--- src/rtl/lfsr_arb_pkg.sv ---
// Shared types and helpers for the LFSR word arbiter: FSM state, tap mask,
// width helpers and the round-robin pick.
package lfsr_arb_pkg;

    // Largest supported requester count; the pick function works on this width.
    localparam int unsigned MAX_REQ = 8;

    // x^8 + x^4 + x^3 + x^2 + 1, left-shifting Galois form.
    localparam logic [7:0] LFSR8_TAPS = 8'h1D;

    typedef enum logic [1:0] {
        IDLE,
        FILL,
        RESP
    } arb_state_t;

    typedef struct packed {
        logic       found;
        logic [2:0] idx;
    } rr_pick_t;

    // Width of a counter that must hold 0..chunks inclusive.
    function automatic int unsigned cnt_width(input int unsigned chunks);
        return $clog2(chunks + 1);
    endfunction

    // Width of a requester index.
    function automatic int unsigned id_width(input int unsigned num_req);
        return (num_req < 2) ? 1 : $clog2(num_req);
    endfunction

    // First set request at or after ptr, wrapping modulo num_req.
    function automatic rr_pick_t rr_pick(input logic [MAX_REQ-1:0] req,
                                         input logic [2:0]         ptr,
                                         input int unsigned        num_req);
        rr_pick_t    r;
        int unsigned k;
        r.found = 1'b0;
        r.idx   = '0;
        for (int unsigned i = 0; i < MAX_REQ; i++) begin
            if (i < num_req && !r.found) begin
                k = (32'(ptr) + i) % num_req;
                if (req[k[2:0]]) begin
                    r.found = 1'b1;
                    r.idx   = k[2:0];
                end
            end
        end
        return r;
    endfunction

endpackage

--- src/rtl/lfsr_word_arbiter_lfsr.sv ---
// Galois LFSR random-bit generator. Advances BITS_PER_CLOCK steps per
// enabled cycle; the chunk appears one cycle later with lfsr_valid_o.
// The first bit shifted out of the register lands in the chunk MSB.
module galois_lfsr #(
    parameter int unsigned            LFSR_WIDTH     = 8,
    parameter int unsigned            BITS_PER_CLOCK = 1,
    parameter int unsigned            LFSR_SEED      = 1,
    parameter logic [LFSR_WIDTH-1:0]  LFSR_TAPS      = LFSR_WIDTH'(8'h1D)
) (
    input  logic                      clk,
    input  logic                      reset_n,
    input  logic                      enable_i,
    output logic [BITS_PER_CLOCK-1:0] lfsr_out_o,
    output logic                      lfsr_valid_o
);

    if (LFSR_WIDTH'(LFSR_SEED) == '0) begin : g_bad_seed
        $error("galois_lfsr: an all-zero seed locks the register");
    end

    logic [LFSR_WIDTH-1:0]     state_q, state_d;
    logic [BITS_PER_CLOCK-1:0] chunk_d, out_q;
    logic                      valid_q;
    logic [LFSR_WIDTH-1:0]     walk;

    // Step the register BITS_PER_CLOCK times, collecting the shifted-out bits.
    always_comb begin
        walk    = state_q;
        chunk_d = '0;
        for (int unsigned i = 0; i < BITS_PER_CLOCK; i++) begin
            chunk_d[BITS_PER_CLOCK-1-i] = walk[LFSR_WIDTH-1];
            walk = {walk[LFSR_WIDTH-2:0], 1'b0} ^ (walk[LFSR_WIDTH-1] ? LFSR_TAPS : '0);
        end
        state_d = walk;
    end

    // Register state and the output chunk only on enabled cycles.
    always_ff @(posedge clk or negedge reset_n) begin
        if (!reset_n) begin
            state_q <= LFSR_WIDTH'(LFSR_SEED);
            out_q   <= '0;
            valid_q <= 1'b0;
        end else begin
            valid_q <= enable_i;
            if (enable_i) begin
                state_q <= state_d;
                out_q   <= chunk_d;
            end
        end
    end

    assign lfsr_out_o   = out_q;
    assign lfsr_valid_o = valid_q;

endmodule

--- src/rtl/lfsr_word_arbiter.sv ---
// Round-robin arbiter sharing one Galois LFSR among NUM_REQ requesters.
// Each grant collects WORD_WIDTH/BITS_PER_CLOCK chunks into one word and
// presents it with a valid/ready handshake.
module lfsr_word_arbiter
    import lfsr_arb_pkg::*;
#(
    parameter int unsigned NUM_REQ        = 4,
    parameter int unsigned WORD_WIDTH     = 8,
    parameter int unsigned BITS_PER_CLOCK = 1,
    parameter int unsigned LFSR_SEED      = 1
) (
    input  logic                         clk,
    input  logic                         reset_n,
    input  logic [NUM_REQ-1:0]           req_valid,
    output logic [NUM_REQ-1:0]           req_ready,
    output logic                         rsp_valid,
    output logic [id_width(NUM_REQ)-1:0] rsp_id,
    output logic [WORD_WIDTH-1:0]        rsp_data,
    input  logic                         rsp_ready,
    output logic                         busy
);

    localparam int unsigned C     = WORD_WIDTH / BITS_PER_CLOCK;
    localparam int unsigned CNT_W = cnt_width(C);
    localparam int unsigned ID_W  = id_width(NUM_REQ);

    if (WORD_WIDTH % BITS_PER_CLOCK != 0) begin : g_bad_word
        $error("lfsr_word_arbiter: WORD_WIDTH must be a multiple of BITS_PER_CLOCK");
    end
    if (NUM_REQ < 2 || NUM_REQ > MAX_REQ) begin : g_bad_req
        $error("lfsr_word_arbiter: NUM_REQ must be in 2..8");
    end
    if (BITS_PER_CLOCK < 1 || BITS_PER_CLOCK > 8) begin : g_bad_bpc
        $error("lfsr_word_arbiter: BITS_PER_CLOCK must be in 1..8");
    end

    arb_state_t                state_q, state_d;
    logic [ID_W-1:0]           rr_ptr_q, rr_ptr_d;
    logic [CNT_W-1:0]          issued_q, issued_d;
    logic [CNT_W-1:0]          collected_q, collected_d;
    logic                      rsp_valid_q, rsp_valid_d;
    logic [ID_W-1:0]           rsp_id_q, rsp_id_d;
    logic [WORD_WIDTH-1:0]     rsp_data_q, rsp_data_d;
    logic                      busy_q;

    logic                      lfsr_en;
    logic [BITS_PER_CLOCK-1:0] lfsr_out;
    logic                      lfsr_valid;
    logic [MAX_REQ-1:0]        req_pad;
    rr_pick_t                  pick;

    galois_lfsr #(
        .LFSR_WIDTH     (8),
        .BITS_PER_CLOCK (BITS_PER_CLOCK),
        .LFSR_SEED      (LFSR_SEED),
        .LFSR_TAPS      (LFSR8_TAPS)
    ) u_lfsr (
        .clk          (clk),
        .reset_n      (reset_n),
        .enable_i     (lfsr_en),
        .lfsr_out_o   (lfsr_out),
        .lfsr_valid_o (lfsr_valid)
    );

    // Next-state, acceptance, generator enable and word assembly.
    always_comb begin
        state_d     = state_q;
        rr_ptr_d    = rr_ptr_q;
        issued_d    = issued_q;
        collected_d = collected_q;
        rsp_valid_d = rsp_valid_q;
        rsp_id_d    = rsp_id_q;
        rsp_data_d  = rsp_data_q;
        req_ready   = '0;
        lfsr_en     = 1'b0;

        req_pad                = '0;
        req_pad[NUM_REQ-1:0]   = req_valid;
        pick                   = rr_pick(req_pad, 3'(rr_ptr_q), NUM_REQ);

        case (state_q)
            IDLE: begin
                // Gated by reset_n so req_ready is quiet while reset is held.
                for (int unsigned i = 0; i < NUM_REQ; i++) begin
                    req_ready[i] = reset_n && pick.found && (pick.idx == 3'(i));
                end
                if (pick.found) begin
                    rsp_id_d    = pick.idx[ID_W-1:0];
                    rsp_data_d  = '0;
                    issued_d    = '0;
                    collected_d = '0;
                    state_d     = FILL;
                end
            end
            FILL: begin
                lfsr_en = (issued_q < CNT_W'(C));
                if (lfsr_en) begin
                    issued_d = issued_q + CNT_W'(1);
                end
                if (lfsr_valid) begin
                    // Truncating cast drops the oldest chunk's upper neighbours;
                    // also covers WORD_WIDTH == BITS_PER_CLOCK.
                    rsp_data_d  = WORD_WIDTH'({rsp_data_q, lfsr_out});
                    collected_d = collected_q + CNT_W'(1);
                    if (collected_q == CNT_W'(C - 1)) begin
                        state_d     = RESP;
                        rsp_valid_d = 1'b1;
                    end
                end
            end
            RESP: begin
                if (rsp_ready) begin
                    rsp_valid_d = 1'b0;
                    rr_ptr_d    = (rsp_id_q == ID_W'(NUM_REQ - 1)) ? '0 : rsp_id_q + ID_W'(1);
                    state_d     = IDLE;
                end
            end
            default: state_d = IDLE;
        endcase
    end

    // State and datapath registers; reset discards any partial word.
    always_ff @(posedge clk or negedge reset_n) begin
        if (!reset_n) begin
            state_q     <= IDLE;
            rr_ptr_q    <= '0;
            issued_q    <= '0;
            collected_q <= '0;
            rsp_valid_q <= 1'b0;
            rsp_id_q    <= '0;
            rsp_data_q  <= '0;
            busy_q      <= 1'b0;
        end else begin
            state_q     <= state_d;
            rr_ptr_q    <= rr_ptr_d;
            issued_q    <= issued_d;
            collected_q <= collected_d;
            rsp_valid_q <= rsp_valid_d;
            rsp_id_q    <= rsp_id_d;
            rsp_data_q  <= rsp_data_d;
            busy_q      <= (state_d != IDLE);
        end
    end

    assign rsp_valid = rsp_valid_q;
    assign rsp_id    = rsp_id_q;
    assign rsp_data  = rsp_data_q;
    assign busy      = busy_q;

endmodule

--- config.mk ---
export PLATFORM = ihp-sg13g2
export DESIGN_NAME = lfsr_word_arbiter
export DESIGN_NICKNAME = d
export VERILOG_FILES = /design/src/rtl/lfsr_arb_pkg.sv /design/src/rtl/lfsr_word_arbiter_lfsr.sv /design/src/rtl/lfsr_word_arbiter.sv
export SDC_FILE = /design/constraint.sdc
export NUM_CORES = 1
export LEC_CHECK = 0
export ABC_CLOCK_PERIOD_IN_PS = 2800
export BUFFER_PORTS_ARGS = -buffer_cell sg13g2_buf_4
export CAP_MARGIN = 25
export CORE_MARGIN = 22
export CORE_UTILIZATION = 30
export DETAILED_ROUTE_END_ITERATION = 16
export PLACE_DENSITY = 0.48
export SLEW_MARGIN = 10
export SYNTH_ARGS = -nofsm -noshare
export SYNTH_HDL_FRONTEND = slang
export SYNTH_HIERARCHICAL = 1
export SYNTH_SLANG_ARGS = --single-unit
--- constraint.sdc ---
create_clock -name clk -period 2.8 [get_ports clk]
set_input_delay 0.28 -clock clk [delete_from_list [all_inputs] [get_ports clk]]
set_output_delay 0.28 -clock clk [all_outputs]
set_load 0.1 [all_outputs]
==> summary.md, run 1 <==
| Metric | Value |
|---|---|
| DRT iter0 DRCs | 45 |
| Critical path capture point type | primary output |
| # Taps | 0 |
| Hold_sp | rsp_ready |
| Setup TNS | 0 ns |
| Top cells by area, synth | dfrbpq_1 (55%), o21ai_1 (5.7%), nand2_1 (4.6%) |
| Syn Area/Cell | 18.4 sq um |
| Clock Latency Late Sink | 0.23 ns |
| Pwr Density | 576 nW/um^2 |
| Residual DRC | 0 |
| Largest net degree at the start of global routing | 9 |
| MaxCap Viol Count | 0 |
| Register Area | 1670 sq um |
| Clock Sink Count | 34 |
| Clk buf depth | 2 |
| CP max FO | 5 |
| Via/cell ratio | 6.16 |
| Leakage | 0.415 uW |
| Vias | 1,262 |
| Area of the multi-input gates | 1170 sq um |
| Net count after synthesis | 171 |
| Pre-CTS setup slack | 1.40 ns |
| Post-CTS resize count | 0 |
| # diodes | 0 |
| Synth warn | 4 |
| HPWL Detailed | 3.86 mm |
| Count of cell types in the netlist | 30 |
| Synth Instances | 164 |
| H-tree depth | 3 |
| Worst Hold Path EP | busy |
| Final Hold Fails | 0 |
| # rows | 26 |
| Path type of the worst min-delay path | in2reg |
| Initial core utilization | 30.7% |
| Metal3 routed WL | 2.32 mm |
| Post-CTS Repair Setup Buffers | 0 |
| Root buffer cell | buf_4 |
| Wire length on Metal4 | 63 um |
| Clock Skew | 0.00548 ns |
| CTS tree | built |
| Number of global-route vias before repair | 1,310 |
| R2R Path Start | state_q[1] |
| Least-Margin Pin Slew | 0.288 ns |
| Reg2reg end | u_lfsr/state_q[1] |
| Final min period | 1.47 ns |
| Synth Cell Area | 3010 sq um |
| Die X | 144 um |
| Routed Antenna Nets | 0 |
| Setup slack, reg-to-reg | 1.39 ns |
| IO Pins | 23 |
| Count leader, synth | dfrbpq_1 |
| Seq/Total Area, Yosys | 55.3% |
| Final worst slack | 1.33 ns |
| Critical Path RT | 2.52 ns |
| Port buffer count | 22 |
| DIE AREA | 20,800 sq um |
| Fmax | 682 MHz |
| Fill cells | 638 |
| Worst-path clk slew | 0.04 ns |
| R2r worst-path depth | 6 |
| Core area | 9810 sq um |
| Final Util | 35.0% |
| Main synth FF type | dfrbpq_1 |
| Initial antenna violation count | 0 |
| Synth area leader | dfrbpq_1 |
| Yosys top cell area share | 55.3% |
| Seq cells post-synth | 34 |
| Metal2 WL | 2.83 mm |
| Fin crit share | 52.4% |
| Nets | 208 |
| Most frequent cells after synthesis | dfrbpq_1 (34), nand2_1 (19), o21ai_1 (19) |
| Drt first pass iters | 4 |
| Placer Congestion | 0.526 |
| Inserted Clock Buffers | 9 |
| CP arrival | 1.19 ns |
| WS Path Type | reg2out |
| Max transition margin | 88.5% |
| Slew Viols, Final | 0 |
| Outcome | finished, final reports clean |
| Die Y | 144 um |
| CTS Hold Bufs | 0 |
| # setup viols final | 0 |
| Worst VDD drop | 3.74 mV |
| Startpoint types | flop |
| First-pass GRT wire length | 8.37 mm |
| Total Wirelength | 5.21 mm |
| Max-fanout violation count | 0 |
| RSZ-0062 raised after global routing | no |
| Hold depth | 2 |
| GRT Total Usage | 3.67% |
| Share of cells above drive strength 1 | 19.0% |
| DR WL/cell | 25.4 um |
| Max layer used | Metal4 |
| Total grt overflow | 0 |
| Area Overhead vs Synth | 14.1% |
==> area by class of cell <==
class | count | area share, %
flip-flops and latches | 34 | 48.4
multi-input cells | 116 | 34.1
repair buffers | 32 | 11.4
clock buffers | 9 | 3.80
inverters | 8 | 1.27
clock inverters | 6 | 0.950
==> metal layers <==
| metal | up-vias | track usage (%) |
|---|---|---|
| Metal1 | 681 | - |
| Metal2 | 566 | 9.15 |
| Metal3 | 15 | 5.93 |
| Metal4 | 0 | 0 |
| Metal5 | - | 0 |
==> flip-flops by register name (all words and copies together) (netlist names) <==
register and flops:
rsp_data 8, rsp_id 2, busy 1, u_lfsr/state_q 8, state_q 2, collected_q 4, issued_q 4, u_lfsr/lfsr_out_o 1
rr_ptr_q 2, rsp_valid 1, u_lfsr/lfsr_valid_o 1
==> worst max-delay path by stage <==
| stage | startpoint | to | slack (ns) | cells after the start |
|---|---|---|---|---|
| 6_report | rr_ptr_q[1] | req_ready[1] | 1.33 | 5 |
| 5_1_grt | state_q[0] | req_ready[0] | 1.19 | 4 |
| 4_1_cts | state_q[0] | req_ready[2] | 1.30 | 4 |
| 3_5_place_dp | state_q[1] | u_lfsr/state_q[1] | 1.40 | 6 |
| 3_3_place_gp | req_valid[2] | req_ready[1] | 1.44 | 6 |
| 2_1_floorplan | req_valid[2] | req_ready[2] | 1.01 | 4 |
==> worst max-delay path, cell delays in order (launching register included) <==
cell	delay, ns
dfrbpq_1	0.22
nand2_1	0.09
a221oi_1	0.16
nand2b_1	0.14
and4_1	0.18
buf_4	0.17
==> metrics by stage <==
stage	total power [uW]	hold WS, ns	area, sq um	std cells
after CTS	2000	0.200	3440	205
after floorplan	1600	0.274	3010	164
after global routing	2080	0.195	3440	205
after global placement	1730	0.290	3270	190
final	1980	0.218	3440	205
after detailed placement	1740	0.294	3270	190
==> logic make-up (layout without fill, tap and decap cells) <==
family | Yosys count | count (layout) | synth area share, %
and+or+nand+nor | 64 | 64 | 18.9
AOI/OAI and AO/OA | 39 | 39 | 12.8
DFF | 34 | 34 | 55.3
buffers and inverters | 14 | 55 | 5.78
muxes | 7 | 7 | 4.40
xor gates and xnor gates | 6 | 6 | 2.89
==> cells in the final DEF (no fill, tap or decap), drive strengths merged <==
cell type / n
buf: 41
o21ai: 19
or2: 2
dfrbpq: 34
a22oi: 7
nor2: 14
nand2b: 4
nor4: 1
nor2b: 3
mux2: 7
nand2: 19
inv: 14
nand4: 1
xor2: 1
or3: 1
nand3b: 1
nand3: 6
a21oi: 9
a21o: 3
nor3: 9
and2: 1
xnor2: 5
and4: 2
a221oi: 1
==> power by group <==
part,switching (uW),internal [uW]
logic,429,250
clock network,125,124
registers,112,938
(Power assumes the default switching activity.)
==> run 2, diff against run 1 <==
Settings changed: ABC_CLOCK_PERIOD_IN_PS 2800 to 1500.
Clock period 2.8 ns to 1.5 ns, I/O delays scaled along.
==> summary.md, run 2 (synthesis gave the netlist of run 1 again) <==
| Metric | Value |
|---|---|
| Switching share of total power | 33.4% (-0.29 points) |
| Placer Congestion | 0.526 (about the same) |
| Clk pwr share | 12.2% (-0.4 points) |
| Final min period | 1.35 ns |
| RSZ-0062 raised after global routing | no |
| Int Pwr | 2460 uW (+87%) |
| Via/cell ratio | 6.03 (-2.0%) |
| CTS Hold Bufs | 0 (unchanged) |
| Core area | 9810 sq um (unchanged) |
| WS Path Type | reg2out |
| Total Wirelength | 5.04 mm (-3.3%) |
| CTS tree | built |
| Number of global-route vias before repair | 1,285 (-1.9%) |
| Net load switching power | 1230 uW (+85%) |
| Inserted Clock Buffers | 9 (unchanged) |
| CP max FO | 5 (unchanged) |
| Total grt overflow | 0 (unchanged) |
| Max incr delay on CP | 0.22 ns (about the same) |
| Post-CTS resize count | 0 (unchanged) |
| Die Y | 144 um (unchanged) |
| Most frequent cells in the layout | dfrbpq_1 (34), buf_4 (31), o21ai_1 (19), nand2_1 (19) |
| MaxCap Viol Count | 0 (unchanged) |
| Sequential Power Share | 53.2% (about the same) |
| Drt first pass iters | 4 (unchanged) |
| CP Buf/Inv Count | 1 (unchanged) |
| Fill cells | 632 (-0.94%) |
| Leakage | 0.416 uW (about the same) |
| # diodes | 0 (unchanged) |
| HPWL Detailed | 3.93 mm (+1.8%) |
| DRT iter0 DRCs | 41 (-8.9%) |
| Slew Viols, Final | 0 (unchanged) |
| Nets | 210 (+0.96%) |
| Startpoint types | flop |
| Max transition margin | 88.6% (+0.12 points) |
| # Taps | 0 (unchanged) |
| Setup TNS | 0 ns (unchanged) |
| Commonest non-fill, non-tap cell in the layout | dfrbpq_1 |
| DIE AREA | 20,800 sq um (unchanged) |
| Critical path capture point type | primary output |
| Share of cells above drive strength 1 | 19.3% (+0.30 points) |
| Outcome | finished, final reports clean |
| First-pass GRT wire length | 8.07 mm (-3.6%) |
| # rows | 26 (unchanged) |
| Least-Margin Pin Slew | 0.285 ns (-0.00310 ns) |
| Area of the multi-input gates | 1170 sq um (unchanged) |
| Critical Path RT | 1.35 ns (-1.17 ns) |
| Fmax | 740 MHz |
| Largest net degree at the start of global routing | 9 (unchanged) |
| IO Pins | 23 (unchanged) |
| Path type of the worst min-delay path | in2reg |
| Post-CTS Repair Setup Buffers | 0 (unchanged) |
| Area Overhead vs Synth | 14.6% |
| Clk buf depth | 2 (unchanged) |
| Worst VDD drop | 4.25 mV (+14%) |
| # setup viols final | 0 (unchanged) |
| Die X | 144 um (unchanged) |
| Max-fanout violation count | 0 (unchanged) |
| H-tree depth | 3 (unchanged) |
| CP arrival | 1.20 ns (about the same) |
| Register Area | 1670 sq um (unchanged) |
| Logic pwr share | 34.6% (+0.3 points) |
| Port buffer count | 22 (unchanged) |
| Fin crit share | 90.1% |
| Worst-path clk slew | 0.04 ns (about the same) |
| Routed Antenna Nets | 0 (unchanged) |
| Final Hold Fails | 0 (unchanged) |
| Vias | 1,249 (-1.0%) |
| Clock Latency Late Sink | 0.22 ns (about the same) |
| Clock Skew | 0.00401 ns (-0.00147 ns) |
| DR WL/cell | 24.4 um (-4.2%) |
| GRT Total Usage | 3.53% (-0.14 points) |
| CP cell instances | nand2_1 > a221oi_1 > nand2b_1 > and4_1 > buf_4 |
| Power, Total | 3690 uW (+86%) |
| Residual DRC | 0 (unchanged) |
| Initial core utilization | 30.7% (unchanged) |
| Pwr Density | 1070 nW/um^2 (+86%) |
| Initial antenna violation count | 0 (unchanged) |
| CP top delay family | simple AND/OR/NAND/NOR gates |
| Slowest cell on crit path | dfrbpq_1 |
| Root buffer cell | buf_4 |
| Clock Sink Count | 34 (unchanged) |
run 2: cell count changes in the layout (fill, tap and decap cells not counted):
| cell | before | now |
|---|---|---|
| buf_2 | 0 | 1 |
| buf_1 | 10 | 11 |
run 2: area by class of cell:
| type | count | share of cell area, % |
|---|---|---|
| clock buffer | 9 | 3.78 |
| multi-input combinational | 116 | 34.0 |
| inverter | 8 | 1.26 |
| sequential | 34 | 48.2 |
| timing repair buffer | 34 | 11.8 |
| clock inverter | 6 | 0.945 |
run 2: per-layer routing:
metal	part of all wire, %	GRT usage (%)	routed length [um]	vias to the layer above
Metal2	55	8.77	2790	563
Metal3	44	5.73	2240	6
Metal1	-	-	-	680
Metal5	0	0	0	-
Metal4	0.34	0	17	0
run 2: per-stage QoR:
step           utilization (%)  instances  setup slack (ns)  hold WS, ns  cell area [sq um]
4_1_cts                   35.2        207             0.132       0.0818               3450
3_5_place_dp              33.5        192             0.318        0.295               3290
2_1_floorplan                -        164           -0.0858        0.232               3010
3_3_place_gp              33.5        192             0.372        0.290               3290
6_report                  35.2        207             0.149       0.0973               3450
5_1_grt                   35.2        207            0.0320       0.0849               3450
run 2: worst reg2reg max path, stage by stage (launching register included):
cell and delay [ns]:
dfrbpq_1 0.26, nand2b_1 0.11, or2_1 0.16, inv_1 0.14
buf_1 0.19, mux2_2 0.21
run 2: path summary, 6_finish.rpt:
check	start	to	slack, ns	cells past startpoint
min in group asynchronous	reset_n	rsp_data[2]	0.28	2
setup reg to reg	state_q[0]	u_lfsr/lfsr_out_o	0.32	5
hold / removal	rsp_ready	busy	0.1	2
hold reg to reg	u_lfsr/state_q[4]	u_lfsr/state_q[4]	0.31	2
max in group asynchronous	reset_n	rsp_valid	0.93	3
setup / recovery	rr_ptr_q[1]	req_ready[1]	0.15	5
run 2: power by group through the flow:
stage,clock network [uW],registers (uW),logic [uW]
3_3_place_gp,0,1970,1270
3_5_place_dp,0,1980,1290
2_1_floorplan,0,2320,678
4_1_cts,463,1970,1300
5_1_grt,498,2000,1370
6_report,450,1960,1280
==> run 3, diff against run 2 <==
Settings changed: ABC_AREA from default to 1, ABC_CLOCK_PERIOD_IN_PS 1500 to 1290.
Clock period 1.5 ns to 1.29 ns, I/O delays scaled along.
==> summary.md, run 3 <==
| Metric | Value |
|---|---|
| Synth area leader | dfrbpq_1 |
| # setup viols final | 12 (+12) |
| Pre-CTS setup slack | -0.00900 ns (-0.327 ns) |
| Core area | 10,500 sq um (+6.8%) |
| Largest net degree at the start of global routing | 9 (unchanged) |
| Total grt overflow | 0 (unchanged) |
| R2r worst-path depth | 11 (+6) |
| Failing checks | negative setup slack |
| Slowest cell on crit path | dfrbpq_2 |
| Critical Path RT | 1.16 ns (-0.19 ns) |
| Fin crit share | 116% |
| CTS Hold Bufs | 0 (unchanged) |
| Inserted Clock Buffers | 9 (unchanged) |
| Max transition margin | 88.7% (about the same) |
| Worst VDD drop | 32.1 mV (+650%) |
| Final Util | 37.0% (+1.8 points) |
| HPWL Detailed | 3.74 mm (-4.8%) |
| Root buffer cell | buf_4 |
| Vias | 1,332 (+6.6%) |
| Worst-path clk slew | 0.04 ns (about the same) |
| Leakage | 0.432 uW (+3.9%) |
| Path type of the worst min-delay path | in2async |
| Clock Skew | 0.00265 ns (-0.00136 ns) |
| WS Path Type | reg2out |
| RSZ-0062 raised after global routing | yes |
| Seq/Total Area, Yosys | 52.5% (-2.8 points) |
| Main synth FF type | dfrbpq_1 |
| Clock Sink Count | 34 (unchanged) |
| Initial antenna violation count | 0 (unchanged) |
| CP arrival | 1.37 ns (+0.17 ns) |
| Max-fanout violation count | 0 (unchanged) |
| MaxCap Viol Count | 0 (unchanged) |
| Count of cell types in the netlist | 21 (-30%) |
| # rows | 27 (+3.8%) |
| Synth Instances | 200 (+22%) |
| CP top delay family | simple AND/OR/NAND/NOR gates |
| IO Pins | 23 (unchanged) |
| Pwr Density | 1370 nW/um^2 (+28%) |
| Startpoint types | flop |
| Slew Viols, Final | 0 (unchanged) |
| CTS tree | built |
| Yosys top cell area share | 52.5% (-2.8 points) |
| Most frequent cells in the layout | inv_1 (33), dfrbpq_1 (33), nand2_1 (30) |
| CP cell instances | buf_8 > o21ai_1 > nor2_2 > nand2_2 > nand3_1 > inv_4 > nand4_1 > nor2_2 > buf_8 |
| Clk buf depth | 2 (unchanged) |
| Most frequent cells after synthesis | nand2_1 (37), dfrbpq_1 (34), inv_1 (28) |
| Least-Margin Pin Slew | 0.284 ns (-0.000736 ns) |
| H-tree depth | 3 (unchanged) |
| Share of cells above drive strength 1 | 27.4% (+8.1 points) |
| Critical path capture point type | primary output |
| Via/cell ratio | 5.14 (-15%) |
| Outcome | finished with violations |
| Count leader, synth | nand2_1 |
| Residual DRC | 0 (unchanged) |
| Seq cells post-synth | 34 (unchanged) |
| # diodes | 0 (unchanged) |
| Nets | 262 (+25%) |
| Routed Antenna Nets | 0 (unchanged) |
| Syn Area/Cell | 15.9 sq um (-14%) |
| CP Buf/Inv Count | 3 (+2) |
| Area Overhead vs Synth | 22.3% |
| Number of global-route vias before repair | 1,436 (+12%) |
| # Taps | 0 (unchanged) |
| GRT Total Usage | 3.51% (-0.025 points) |
| Total Wirelength | 5.09 mm (+0.93%) |
| Port buffer count | 22 (unchanged) |
| DR WL/cell | 19.7 um (-19%) |
| Setup slack, reg-to-reg | -0.03 ns (-0.35 ns) |
| Fmax | 669 MHz |
| Die Y | 147 um (+1.8%) |
| Final Hold Fails | 0 (unchanged) |
| Levels on crit path | 9 (+4) |
| Reg2reg end | rsp_data[5] |
| DRT iter0 DRCs | 62 (+51%) |
| Initial core utilization | 30.3% (-0.46 points) |
| First-pass GRT wire length | 8.40 mm (+4.0%) |
| DIE AREA | 21,600 sq um (+3.6%) |
| CP max FO | 6 (+1) |
| Net count after synthesis | 207 (+21%) |
| Synth Cell Area | 3170 sq um (+5.2%) |
| Drt first pass iters | 4 (unchanged) |
| Final worst slack | -0.205 ns (-0.353 ns) |
| Die X | 147 um (+1.8%) |
| Final min period | 1.49 ns |
| Power, Total | 5320 uW (+44%) |
| Clock Latency Late Sink | 0.22 ns (about the same) |
| R2R Path Start | rr_ptr_q[0] |
| Max incr delay on CP | 0.21 ns (about the same) |
| Placer Congestion | 0.488 (-7.3%) |
| Top cells by area, synth | dfrbpq_1 (53%), nand2_1 (8.5%), nand3_1 (6.6%) |
| Synth warn | 4 (unchanged) |
run 3: cell types whose count changed after synthesis, moves of 5 or more:
cell     previous run  this run
nand2_2             0         7
inv_1               8        28
a22oi_1             7         0
nor3_1              7         1
nand2_1            19        37
nand3_1             6        23
nor2_2              0         5
run 3: power by group:
part / internal (uW) / switching (uW)
Sequential: 2100 / 201
Combinational: 962 / 1530
Clock: 269 / 250
Total: 3330 / 1980
run 3: worst max path at each step:
stage	to	start	slack, ns
2_1_floorplan	req_ready[0]	rr_ptr_q[0]	-0.08
3_3_place_gp	req_ready[3]	rr_ptr_q[0]	-0.008
3_5_place_dp	req_ready[3]	rr_ptr_q[0]	-0.009
4_1_cts	req_ready[0]	rr_ptr_q[0]	-0.20
5_1_grt	req_ready[0]	rr_ptr_q[0]	-0.32
6_report	req_ready[1]	rr_ptr_q[0]	-0.20
run 3: through the flow:
stage / hold slack, ns / cell area (sq um) / setup TNS (ns) / std cells
finish: 0.123 / 3880 / -0.873 / 259
global route: 0.112 / 3880 / -2.47 / 259
CTS: 0.120 / 3840 / -1.61 / 257
detailed placement: 0.259 / 3540 / -0.0115 / 236
global placement: 0.266 / 3540 / -0.0141 / 236
floorplan: 0.226 / 3200 / -0.172 / 200
run 3: logic make-up (layout without fill, tap and decap cells):
group	count (synthesis)	count (layout)	synth area share (%)
XOR/XNOR	3	3	1.37
flip-flops	34	34	52.5
multiplexers	1	1	0.629
buffers and inverters	36	95	11.3
AO/OA/AOI/OAI	29	29	8.30
AND/OR/NAND/NOR	97	97	25.9
run 3: layer usage:
| layer | wire length [um] | share of wire (%) | global-route usage [%] |
|---|---|---|---|
| Metal5 | 0 | 0 | 0 |
| Metal3 | 2010 | 40 | 5.36 |
| Metal2 | 3080 | 60 | 9.13 |
| Metal4 | 0 | 0 | 0 |
run 3: repair_timing:
action,4_1_cts,5_1_grt
pin swaps,9,8
setup buffers,6,4
setup endpoints to repair,4,19
gates resized for setup,15,4
run 3: area by class of cell:
class	instances	area (sq um)
fill	693	6600
sequential	34	1670
multi-input combinational	130	1200
timing repair buffer	49	660
inverter	31	191
clock buffer	9	131
clock inverter	6	32.7
